===== config.mk =====
export PLATFORM = ihp-sg13g2
export DESIGN_NAME = sync_iter_multiplier
export DESIGN_NICKNAME = d
export VERILOG_FILES = /design/src/rtl/sync_iter_multiplier.sv
export SDC_FILE = /design/constraint.sdc
export NUM_CORES = 1
export LEC_CHECK = 0
export BUFFER_PORTS_ARGS = -buffer_cell sg13g2_buf_4
export CORE_ASPECT_RATIO = 1.5
export CORE_MARGIN = 25
export CORE_UTILIZATION = 50
export DETAILED_ROUTE_END_ITERATION = 10
export GPL_TIMING_DRIVEN = 0
export PLACE_DENSITY_LB_ADDON = 0.1
export SETUP_SLACK_MARGIN = 0.02
export SYNTH_ARGS = -nofsm -noshare
export SYNTH_HDL_FRONTEND = slang
export SYNTH_SLANG_ARGS = --single-unit

===== constraint.sdc =====
create_clock -name clk -period 9.4 [get_ports clk]
set_input_delay 0 -clock clk [delete_from_list [all_inputs] [get_ports clk]]
set_output_delay 0 -clock clk [all_outputs]
set_load 0.005 [all_outputs]

===== src/rtl/sync_iter_multiplier.sv =====
// sync_iter_multiplier
//
// Multi-cycle integer multiplier. It works on one clock and retires STEP
// multiplier bits per cycle. Operands are taken as magnitudes plus a sign
// flag, the magnitudes are multiplied by shift-and-add, and the sign is
// applied on the final CALC cycle. Each operation selects signed or
// unsigned operands on its own.
//
// Timeline for an operation accepted at edge T:
//   edges T+1 .. T+ITER : one partial product per edge is added into acc
//   edge  T+ITER+1      : sign applied, c loaded, out_valid rises
//
// Parameters:
//   WIDTH  operand width; the product is 2*WIDTH bits
//   STEP   multiplier bits per CALC cycle (1, 2, 4 or 8; must divide WIDTH)
//
// Ports:
//   clk        rising-edge clock
//   rst        asynchronous active-low reset
//   in_valid   a, b and is_signed are valid
//   in_ready   the block can accept an operation (IDLE only)
//   a          multiplicand
//   b          multiplier
//   is_signed  1 = two's-complement operands, 0 = unsigned
//   out_valid  c holds a finished product
//   out_ready  the consumer accepts c
//   c          product, held until the next result or reset
//   busy       high in CALC or DONE

module sync_iter_multiplier #(
    parameter int WIDTH = 32,
    parameter int STEP  = 1
) (
    input  logic               clk,
    input  logic               rst,
    input  logic               in_valid,
    output logic               in_ready,
    input  logic [WIDTH-1:0]   a,
    input  logic [WIDTH-1:0]   b,
    input  logic               is_signed,
    output logic               out_valid,
    input  logic               out_ready,
    output logic [2*WIDTH-1:0] c,
    output logic               busy
);

    localparam int ITER  = WIDTH / STEP;
    localparam int CNT_W = $clog2(ITER + 1);
    localparam int SH_W  = $clog2(2 * WIDTH) + 1;
    localparam int PP_W  = WIDTH + STEP;

    // Reject unsupported configurations at elaboration. The module name
    // below does not exist, so elaboration fails.
    generate
        if (!((STEP == 1) || (STEP == 2) || (STEP == 4) || (STEP == 8)) ||
            ((WIDTH % STEP) != 0)) begin : g_illegal_params
            sync_iter_multiplier_illegal_step_or_width u_illegal_params ();
        end
    endgenerate

    typedef enum logic [1:0] {
        IDLE = 2'd0,
        CALC = 2'd1,
        DONE = 2'd2
    } state_t;

    state_t               state_q,     state_d;
    logic [WIDTH-1:0]     mag_a_q,     mag_a_d;
    logic [WIDTH-1:0]     mag_b_q,     mag_b_d;
    logic [2*WIDTH-1:0]   acc_q,       acc_d;
    logic [CNT_W-1:0]     cnt_q,       cnt_d;
    logic                 neg_q,       neg_d;
    logic [2*WIDTH-1:0]   c_q,         c_d;
    logic                 out_valid_q, out_valid_d;
    logic                 busy_q,      busy_d;

    logic [WIDTH-1:0]     abs_a;
    logic [WIDTH-1:0]     abs_b;
    logic [PP_W-1:0]      pp;
    logic [SH_W-1:0]      shift_amt;
    logic [2*WIDTH-1:0]   pp_shifted;

    // Operand magnitudes. Negating the most negative value gives back
    // the same bit pattern, and that pattern is the correct unsigned
    // magnitude 2^(WIDTH-1).
    always_comb begin
        abs_a = (is_signed && a[WIDTH-1]) ? -a : a;
        abs_b = (is_signed && b[WIDTH-1]) ? -b : b;
    end

    // Partial product: the low STEP multiplier bits times the multiplicand,
    // moved up to the weight of the bits retired so far.
    always_comb begin
        pp         = PP_W'(mag_b_q[STEP-1:0]) * PP_W'(mag_a_q);
        shift_amt  = SH_W'(cnt_q) * SH_W'(STEP);
        pp_shifted = (2*WIDTH)'(pp) << shift_amt;
    end

    // Next-state logic. CALC runs ITER accumulate cycles and then one more
    // cycle that applies the sign and loads c. out_valid is therefore high
    // on the same cycles the state is DONE.
    always_comb begin
        state_d     = state_q;
        mag_a_d     = mag_a_q;
        mag_b_d     = mag_b_q;
        acc_d       = acc_q;
        cnt_d       = cnt_q;
        neg_d       = neg_q;
        c_d         = c_q;
        out_valid_d = out_valid_q;
        busy_d      = busy_q;

        case (state_q)
            IDLE: begin
                if (in_valid) begin
                    mag_a_d = abs_a;
                    mag_b_d = abs_b;
                    neg_d   = is_signed & (a[WIDTH-1] ^ b[WIDTH-1]);
                    acc_d   = '0;
                    cnt_d   = '0;
                    busy_d  = 1'b1;
                    state_d = CALC;
                end
            end

            CALC: begin
                if (cnt_q == CNT_W'(ITER)) begin
                    c_d         = neg_q ? -acc_q : acc_q;
                    out_valid_d = 1'b1;
                    state_d     = DONE;
                end else begin
                    acc_d   = acc_q + pp_shifted;
                    mag_b_d = mag_b_q >> STEP;
                    cnt_d   = cnt_q + 1'b1;
                end
            end

            DONE: begin
                if (out_ready) begin
                    out_valid_d = 1'b0;
                    busy_d      = 1'b0;
                    state_d     = IDLE;
                end
            end

            default: begin
                out_valid_d = 1'b0;
                busy_d      = 1'b0;
                state_d     = IDLE;
            end
        endcase
    end

    // State and datapath registers. Reset clears everything and drops any
    // operation in flight.
    always_ff @(posedge clk or negedge rst) begin
        if (!rst) begin
            state_q     <= IDLE;
            mag_a_q     <= '0;
            mag_b_q     <= '0;
            acc_q       <= '0;
            cnt_q       <= '0;
            neg_q       <= 1'b0;
            c_q         <= '0;
            out_valid_q <= 1'b0;
            busy_q      <= 1'b0;
        end else begin
            state_q     <= state_d;
            mag_a_q     <= mag_a_d;
            mag_b_q     <= mag_b_d;
            acc_q       <= acc_d;
            cnt_q       <= cnt_d;
            neg_q       <= neg_d;
            c_q         <= c_d;
            out_valid_q <= out_valid_d;
            busy_q      <= busy_d;
        end
    end

    // in_ready stays low while reset is held, so nothing is accepted
    // during reset.
    assign in_ready  = rst & (state_q == IDLE);
    assign out_valid = out_valid_q;
    assign c         = c_q;
    assign busy      = busy_q;

endmodule


==> flow_metrics.env, run 1 <==
export IMPL_die_width_um=263
export IMPL_die_h_um=370
export IMPL_grt_pass1_vias=20210
export IMPL_power_density_nw_per_um2=163
export IMPL_fp_row_count=84
export IMPL_dr_wl_metal4_mm=16.5
export IMPL_p_leak_uw=1.95
export IMPL_finalSetupViolCount=0
export IMPL_pre_cts_slack_ns=4.36
export IMPL_reg2reg_from="cnt_q[0]$_DFFE_PN0P_"
export IMPL_fmax_mhz=193
export IMPL_clk_pin_slew_worst_paths_ns=0.02
export IMPL_area_growth_pct=15.7
export IMPL_slew_violations=0
export IMPL_grt_pass1_wl_mm=152
export IMPL_cts_root_buf="buf_16"
export IMPL_drv_cap=0
export IMPL_avgSynthCellArea_sq_um=12.7
export IMPL_drt_iter0_drc=2022
export IMPL_ys_types=31
export IMPL_wl_per_cell_um=33.7
export IMPL_required_ns=9.53
export IMPL_wl_metal3_mm=38.2
export IMPL_nFillCells=3878
export IMPL_avgViaCountPerCell=7.02
export IMPL_cp_end_kind="flop"
export IMPL_diodes=0
export IMPL_cts_sinks=203
export IMPL_relSlewSlack_pct=79.3
export IMPL_tap_cells=0
export IMPL_cts_setup_buffers=0
export IMPL_cp_startpoint="cnt_q[0]$_DFFE_PN0P_"
export IMPL_wirelength_metal2_mm=48.8
export IMPL_antenna_left=0
export IMPL_arrival_ns=5.30
export IMPL_cts_tree="built"
export IMPL_rsz0062_at_grt="false"
export IMPL_drt_first_pass_iters=5
export IMPL_fin_nets=3143
export IMPL_synth_nets=2760
export IMPL_ctsHtreeMaxLevel=2
export IMPL_critPathKind="reg -> reg"
export IMPL_syn_inst=2691
export IMPL_synth_area_sq_um=34100
export IMPL_cts_resized=0
export IMPL_drc=0
export IMPL_fanout_violations=0
export IMPL_ys_warnings_count=1
export IMPL_hold_start="b[17]"
export IMPL_setup_ws_ns=4.22
export IMPL_grt_overflow=0
export IMPL_start_util_pct=50.6
export IMPL_slowest_stage="nor4_1"
export IMPL_path_common_cell="buf_1"
export IMPL_layout_commonest_cell="buf_1"
export IMPL_synth_seq_area_share_pct=29.1
export IMPL_path_max_fanout=8
export IMPL_place_congestion=0.659
export IMPL_power_uw=6420
export IMPL_finalSetupTns_ns=0
export IMPL_ys_seq_elements=203
export IMPL_io_buffer_count=127
export IMPL_grt_usage_pct=13.7
export IMPL_min_period_ns=5.18
export IMPL_grt_max_degree=11
export IMPL_clk_latency_ns=0.26
export IMPL_drive_above_1_share_pct=6.63
export IMPL_mostFrequentLayoutCells="buf_1, o21ai_1, nor2_1"
export IMPL_grt_antenna_before_repair=1
export IMPL_worst_slew_pin_slew_ns=0.518
export IMPL_outcome="complete, no violations"
export IMPL_vias=21584
export IMPL_slowest_delay_ns=0.42
export IMPL_io_pin_count=136
export IMPL_hold_path_class="in -> reg"
export IMPL_cts_max_path_buffers=3
export IMPL_fin_crit_sh_pct=55.1
export IMPL_dp_hpwl_mm=86.6
export IMPL_postCtsHoldBufs=40
export IMPL_final_hold_viol_count=0
export IMPL_cts_buffers=31
export IMPL_dieArea_sq_um=97400
export IMPL_cp_start_kind="flop"
export IMPL_finClkSkew_ns=0.00973
export IMPL_ir_worst_vdd_mv=4.53
export IMPL_routed_wl_mm=104
export IMPL_core_area_sq_um=67500
-- critical path, delay by kind of cell (launching register included) --
family                 cells  cell delay [ns]
multiplexers               1             0.22
buffers and inverters     10             1.70
XOR/XNOR                   1             0.11
flip-flops                 1             0.17
AO/OA/AOI/OAI              9             1.40
AND/OR/NAND/NOR            8             1.42
-- worst paths after layout --
| kind | slack (ns) | cells after the start | endpoint |
|---|---|---|---|
| min in group asynchronous | 0.32 | 3 | acc_q[6]$_DFFE_PN0P_ |
| min | 0.05 | 5 | mag_b_q[17]$_DFFE_PN0P_ |
| min reg2reg | 0.28 | 2 | mag_b_q[11]$_DFFE_PN0P_ |
| max reg2reg | 4.22 | 29 | acc_q[60]$_DFFE_PN0P_ |
| max | 4.22 | 29 | acc_q[60]$_DFFE_PN0P_ |
| max in group asynchronous | 8.27 | 6 | c[49]$_DFFE_PN0P_ |
-- cells by family after synthesis --
| group | after synthesis | synth area share, % |
|---|---|---|
| XOR/XNOR | 202 | 8.59 |
| flip-flops | 203 | 29.1 |
| buffers and inverters | 461 | 9.56 |
| AND/OR/NAND/NOR | 1038 | 26.3 |
| AO/OA/AOI/OAI | 706 | 20.6 |
| multiplexers | 81 | 5.77 |
-- sequential cells by signal (all words and copies together), names as in the netlist, 2 cells and up --
name,count
mag_b_q,32
c,64
cnt_q,6
acc_q,64
state_q,2
mag_a_q,32
-- final cells by class --
type                            instances  area, sq um  share of cell area, %
Inverter                              108          588                   1.49
Clock buffer                           34         1540                   3.90
Timing Repair Buffer                  350         3820                   9.68
Buffer                                353         2680                   6.77
Sequential cell                       203         9940                   25.2
Multi-Input combinational cell       2027        20900                   53.0
-- synthesized netlist by cell type (all sizes together) --
master	number	share of area (%)
or4	14	0.60
xor2	68	2.9
nand2	273	5.8
a221oi	65	2.8
nor2b	22	0.58
nand3	64	1.7
nand2b	58	1.5
nand3b	18	0.67
nand4	35	1.1
or3	34	1.3
nor4	29	1.0
xnor2	134	5.7
and3	28	1.0
a21o	39	1.5
o21ai	313	8.3
a22oi	79	2.5
dfrbpq	203	29
inv	108	1.7
nor3	90	2.4
mux4	25	2.8
and4	9	0.38
and2	50	1.3
or2	35	0.93
mux2	56	3.0
buf	353	7.8
a21oi	210	5.6
nor2	279	5.9
-- metrics by stage --
step	utilization, %	cell area [sq um]	hold WS, ns	std cells
final	58.5	39500	0.0510	3075
after global routing	58.5	39500	0.0338	3075
after CTS	58.5	39500	0.00811	3074
after detailed placement	55.3	37300	0.226	3000
after global placement	53.3	36000	0.224	2818
after floorplan	-	34100	0.0583	2691
-- power breakdown --
group	switching [uW]	total (uW)	internal, uW
Combinational	2350	3780	1430
Clock	275	802	526
Sequential	115	1840	1730
-- per-layer routing --
metal	vias up	part of all wire, %	global-route usage [%]
Metal5	-	0.14	0
Metal4	44	16	4.74
Metal3	1369	37	17.7
Metal2	10007	47	34.5
Metal1	10164	-	-
No activity file was read; power rests on OpenSTA's default activity.
==> run 2, diff against run 1 <==
- ABC_AREA: default -> 1
- clock period: 9.4 -> 5 ns (I/O delays scaled with it)
==> run 2 against run 1 <==
Worst hold slack got worse by 0.021 ns. Global-route usage is 2.9 points lower. Largest power group unchanged. Critical path type unchanged. Register-to-register slack worse by 3.8 ns. Die area fell by 14%.
==> flow_metrics.env, run 2 <==
export IMPL_tap_cells=0
export IMPL_finalSetupViolCount=0
export IMPL_dieArea_sq_um=83700
export IMPL_syn_inst=2347
export IMPL_ctsHtreeMaxLevel=2
export IMPL_grt_pass1_wl_mm=106
export IMPL_hold_start="b[7]"
export IMPL_slowest_stage="nor4_2"
export IMPL_arrival_ns=4.71
export IMPL_grt_pass1_vias=15694
export IMPL_cp_startpoint="acc_q[1]$_DFFE_PN0P_"
export IMPL_synth_seq_area_share_pct=35.0
export IMPL_ys_warnings_count=1
export IMPL_synth_area_sq_um=28400
export IMPL_synth_nets=2416
export IMPL_area_growth_pct=20.2
export IMPL_cts_tree="built"
export IMPL_fmax_mhz=218
export IMPL_power_density_nw_per_um2=335
export IMPL_ys_types=36
export IMPL_ys_seq_elements=203
export IMPL_crit_family="simple AND/OR/NAND/NOR gates"
export IMPL_clk_latency_ns=0.26
export IMPL_path_common_cell="nor2_2"
export IMPL_synthFlopType="dfrbpq_1"
export IMPL_fp_row_count=76
export IMPL_cts_max_path_buffers=3
export IMPL_cp_end_kind="flop"
export IMPL_grt_usage_pct=10.8
export IMPL_power_uw=11500
export IMPL_critPathKind="reg -> reg"
export IMPL_die_width_um=245
export IMPL_grt_max_degree=9
export IMPL_clk_pin_slew_worst_paths_ns=0.03
export IMPL_setup_ws_ns=0.418
export IMPL_seq_area_sq_um=9950
export IMPL_slowest_delay_ns=0.23
export IMPL_path_max_fanout=8
export IMPL_drt_iter0_drc=939
export IMPL_synth_top_area_share_pct=35.0
export IMPL_finClkSkew_ns=0.0108
export IMPL_fanout_violations=0
export IMPL_fin_nets=2810
export IMPL_required_ns=5.13
export IMPL_worst_slew_pin_slew_ns=0.383
export IMPL_p_leak_uw=1.54
export IMPL_worst_path_buf_inv=4
export IMPL_yosysMostFrequentCell="nand2_1"
export IMPL_synth_area_leaders="dfrbpq_1, nand2_1, nor2_1"
export IMPL_cts_sinks=203
export IMPL_grt_overflow=0
export IMPL_core_area_sq_um=55700
export IMPL_outcome="complete, no violations"
export IMPL_wl_per_cell_um=25.7
export IMPL_io_pin_count=136
export IMPL_pre_cts_slack_ns=0.232
export IMPL_post_route_util_pct=61.3
export IMPL_ir_worst_vdd_mv=13.3
export IMPL_drv_cap=0
export IMPL_start_util_pct=51.0
export IMPL_reg2reg_from="acc_q[1]$_DFFE_PN0P_"
export IMPL_slew_violations=0
export IMPL_io_buffer_count=133
export IMPL_drt_first_pass_iters=5
export IMPL_relSlewSlack_pct=84.7
export IMPL_avgViaCountPerCell=6.12
export IMPL_mostFrequentLayoutCells="nand2_1, nor2_1, buf_1"
export IMPL_final_hold_viol_count=0
export IMPL_avgSynthCellArea_sq_um=12.1
export IMPL_routed_wl_mm=70.3
export IMPL_place_congestion=0.527
export IMPL_die_h_um=342
export IMPL_cts_buffers=31
export IMPL_yosys_top_cells_count="nand2_1, nor2_1, o21ai_1, inv_1, a21oi_1"
export IMPL_antenna_left=0
export IMPL_drive_above_1_share_pct=9.08
export IMPL_cp_start_kind="flop"
export IMPL_synth_area_leader_cell="dfrbpq_1"
export IMPL_fin_crit_sh_pct=91.6
export IMPL_nFillCells=3143
export IMPL_vias=16770
export IMPL_layout_commonest_cell="nand2_1"
export IMPL_min_period_ns=4.58
export IMPL_grt_antenna_before_repair=0
export IMPL_drc=0
export IMPL_diodes=0
export IMPL_dp_hpwl_mm=57.4
export IMPL_hold_path_class="in -> reg"
export IMPL_cts_root_buf="buf_16"
export IMPL_multiInputGateArea_sq_um=16100
run 2: cell count changes after synthesis, sizes merged, moves of 28 or more:
| cell | change |
|---|---|
| a221oi | -60 |
| a22oi | -73 |
| and2 | -43 |
| buf | -217 |
| inv | +142 |
| nand2 | +214 |
| nand3 | +29 |
| nor2 | +67 |
| nor3 | -53 |
| o21ai | -61 |
| or2 | -34 |
| or3 | -33 |
| xnor2 | -28 |
| xor2 | -37 |
run 2: cell type report:
| type | count | area share, % |
|---|---|---|
| inverter | 250 | 4.14 |
| timing repair buffer | 362 | 12.0 |
| buffer | 135 | 2.99 |
| clock buffer | 34 | 4.51 |
| multi-input combinational | 1758 | 47.2 |
| sequential | 203 | 29.1 |
run 2: routing by layer:
layer	wire length, um	global-route usage (%)	part of all wire, %	up-vias
Metal1	-	-	-	8484
Metal3	27800	15.4	40	653
Metal4	6130	1.36	8.7	16
Metal5	77	0	0.11	-
Metal2	36300	27.9	52	7617
run 2: timing repair:
item,in CTS,in global routing
gates resized for setup,0,43
endpoints found under the setup margin,0,28
hold endpoints to repair,51,0
setup buffers,0,44
hold buffers,53,0
run 2: worst paths after layout:
path	end	slack, ns	cells past startpoint
worst min-delay path	mag_b_q[7]$_DFFE_PN0P_	0.03	4
min in group asynchronous	acc_q[51]$_DFFE_PN0P_	0.20	2
worst min register to register	acc_q[42]$_DFFE_PN0P_	0.29	2
worst max-delay path	c[60]$_DFFE_PN0P_	0.42	36
max in group asynchronous	mag_a_q[27]$_DFFE_PN0P_	3.87	5
worst max register to register	c[60]$_DFFE_PN0P_	0.42	36
run 2: kinds of logic after synthesis:
family,after synthesis,share of synthesized area (%)
simple gates,1067,29.4
compound gates,495,16.2
buf+inv,386,8.58
flops,203,35.0
xor+xnor,137,7.00
mux,59,3.77
run 2: report_power, final:
group / switching, uW / internal, uW / total [uW]
sequential: 248 / 3430 / 3680
clock: 496 / 988 / 1480
combinational: 3840 / 2450 / 6290
total: 4590 / 6870 / 11500
run 2: worst reg2reg max path: cells and delay by family, from the launching register on:
family,cells,stage delay (ns)
buf+inv,4,0.31
flops,1,0.20
compound gates,3,0.24
simple gates,29,3.70
run 2: stage by stage:
step	cell area, sq um	TNS, ns	hold WS [ns]	std cells
6_report	34200	0	0.0302	2742
5_1_grt	34200	-0.0238	0.00859	2742
3_5_place_dp	31300	0	0.198	2612
4_1_cts	33700	0	0.000194	2699
3_3_place_gp	30300	0	0.195	2480
2_1_floorplan	28400	0	0.0606	2347
==> run 3, diff against run 2 <==
- BUFFER_PORTS_ARGS: -buffer_cell sg13g2_buf_4 -> default
- CTS_CLUSTER_DIAMETER: default -> 40
- DONT_BUFFER_PORTS: default -> 1
- MAX_ROUTING_LAYER: default -> Metal4
==> run 3 against run 2 <==
The run now ends with hold timing unresolved. Die area unchanged. Critical path depth down 2. Final area down 1.3%. Critical path type unchanged. Global-route usage up 4.0 points. Largest cell class unchanged.
==> flow_metrics.env, run 3 (same netlist as run 2, synthesis figures left out) <==
export IMPL_outcome="complete, but fails checks"
export IMPL_violations="hold timing"
export IMPL_io_pin_count=136
export IMPL_layout_commonest_cell="nand2_1"
export IMPL_dp_hpwl_mm=53.9
export IMPL_clk_latency_ns=0.27
export IMPL_cts_root_buf="buf_16"
export IMPL_required_ns=5.15
export IMPL_place_congestion=0.655
export IMPL_area_growth_pct=18.7
export IMPL_fin_crit_sh_pct=91.5
export IMPL_clk_pin_slew_worst_paths_ns=0.02
export IMPL_seq_area_sq_um=9950
export IMPL_grt_overflow=0
export IMPL_cts_buffers=46
export IMPL_finalSetupViolCount=0
export IMPL_drt_iter0_drc=1025
export IMPL_grt_antenna_before_repair=0
export IMPL_die_width_um=245
export IMPL_worst_slew_pin_slew_ns=0.372
export IMPL_dieArea_sq_um=83700
export IMPL_cts_tree="built"
export IMPL_start_util_pct=51.0
export IMPL_path_common_cell="nor2_2"
export IMPL_cp_start_kind="flop"
export IMPL_arrival_ns=4.72
export IMPL_core_area_sq_um=55700
export IMPL_final_hold_viol_count=147
export IMPL_drv_cap=0
export IMPL_wl_per_cell_um=26.3
export IMPL_antenna_left=0
export IMPL_critPathKind="reg -> reg"
export IMPL_vias=16358
export IMPL_grt_max_degree=174
export IMPL_hold_ws_ns=-0.107
export IMPL_drt_first_pass_iters=5
export IMPL_min_period_ns=4.57
export IMPL_fp_row_count=76
export IMPL_finalSetupTns_ns=0
export IMPL_reg2reg_from="acc_q[1]$_DFFE_PN0P_"
export IMPL_relSlewSlack_pct=85.2
export IMPL_cp_end_kind="flop"
export IMPL_multiInputGateArea_sq_um=16100
export IMPL_grt_usage_pct=14.9
export IMPL_io_buffer_count=0
export IMPL_path_max_fanout=8
export IMPL_ctsHtreeMaxLevel=3
export IMPL_drc=0
export IMPL_diodes=0
export IMPL_avgViaCountPerCell=6.17
export IMPL_cp_startpoint="acc_q[1]$_DFFE_PN0P_"
export IMPL_die_h_um=342
export IMPL_grt_pass1_wl_mm=105
export IMPL_cts_sinks=203
export IMPL_slew_violations=0
export IMPL_drive_above_1_share_pct=5.65
export IMPL_cts_max_path_buffers=3
export IMPL_mostFrequentLayoutCells="nand2_1, nor2_1, buf_1"
export IMPL_routed_wl_mm=69.7
export IMPL_fmax_mhz=219
export IMPL_grt_pass1_vias=15570
export IMPL_slowest_stage="nor4_2"
export IMPL_fanout_violations=0
export IMPL_tap_cells=0
export IMPL_nFillCells=3074
export IMPL_hold_path_class="in -> async"
export IMPL_slowest_delay_ns=0.23
export IMPL_fin_nets=2697
export IMPL_finClkSkew_ns=0.0116
==> run 3: what timing repair did <==
item / CTS / global route
resized for setup: 0 / 38
hold buffers: 86 / 0
endpoints found under the hold margin: 99 / 0
endpoints found under the setup margin: 0 / 23
setup buffers: 0 / 44
==> run 3: worst max-delay path, delay by kind of cell, from the launching register on <==
family          cells  cell delay, ns
simple gates       26            3.46
flops               1            0.21
buf+inv             4            0.28
xor+xnor            1            0.13
compound gates      3            0.36
==> run 3: metrics by stage <==
| stage | area (sq um) | std cells | utilization [%] | setup slack (ns) |
|---|---|---|---|---|
| after global routing | 33700 | 2653 | 60.5 | -0.0377 |
| after CTS | 33200 | 2602 | 59.7 | 0.198 |
| after detailed placement | 29100 | 2443 | 52.3 | 0.225 |
| after global placement | 28400 | 2347 | 51.0 | 0.358 |
| final | 33700 | 2653 | 60.5 | 0.427 |
| after floorplan | 28400 | 2347 | - | 1.15 |
==> run 3: cell type report <==
class,instances,share of cell area (%)
clock buffer,62,7.82
multi-input combinational,1758,47.8
inverter,250,4.20
sequential,203,29.5
clock inverter,11,0.264
buffer,136,3.07
timing repair buffer,233,7.38
==> run 3: layer usage <==
layer	vias up	track usage, %	wire length (um)
Metal1	8285	-	-
Metal2	7486	28.0	36400
Metal3	587	15.6	28300
Metal4	0	0.870	5050
Metal5	-	-	0
==> run 3: path summary, 6_finish.rpt <==
path                                            to  slack, ns  cells past startpoint
setup / recovery                 c[54]$_DFFE_PN0P_       0.43                     34
min in group clk           mag_a_q[18]$_DFFE_PN0P_       0.04                      4
max in group asynchronous  mag_b_q[17]$_DFFE_PN0P_       4.03                      4
hold reg to reg              acc_q[42]$_DFFE_PN0P_       0.29                      2
setup reg to reg                 c[54]$_DFFE_PN0P_       0.43                     34
hold / removal             mag_b_q[15]$_DFFE_PN0P_      -0.11                      0
Power of run 3 is left out: the tool's default activity adds up to more than one toggle a clock period on the data nets, which glitch-free logic cannot reach.
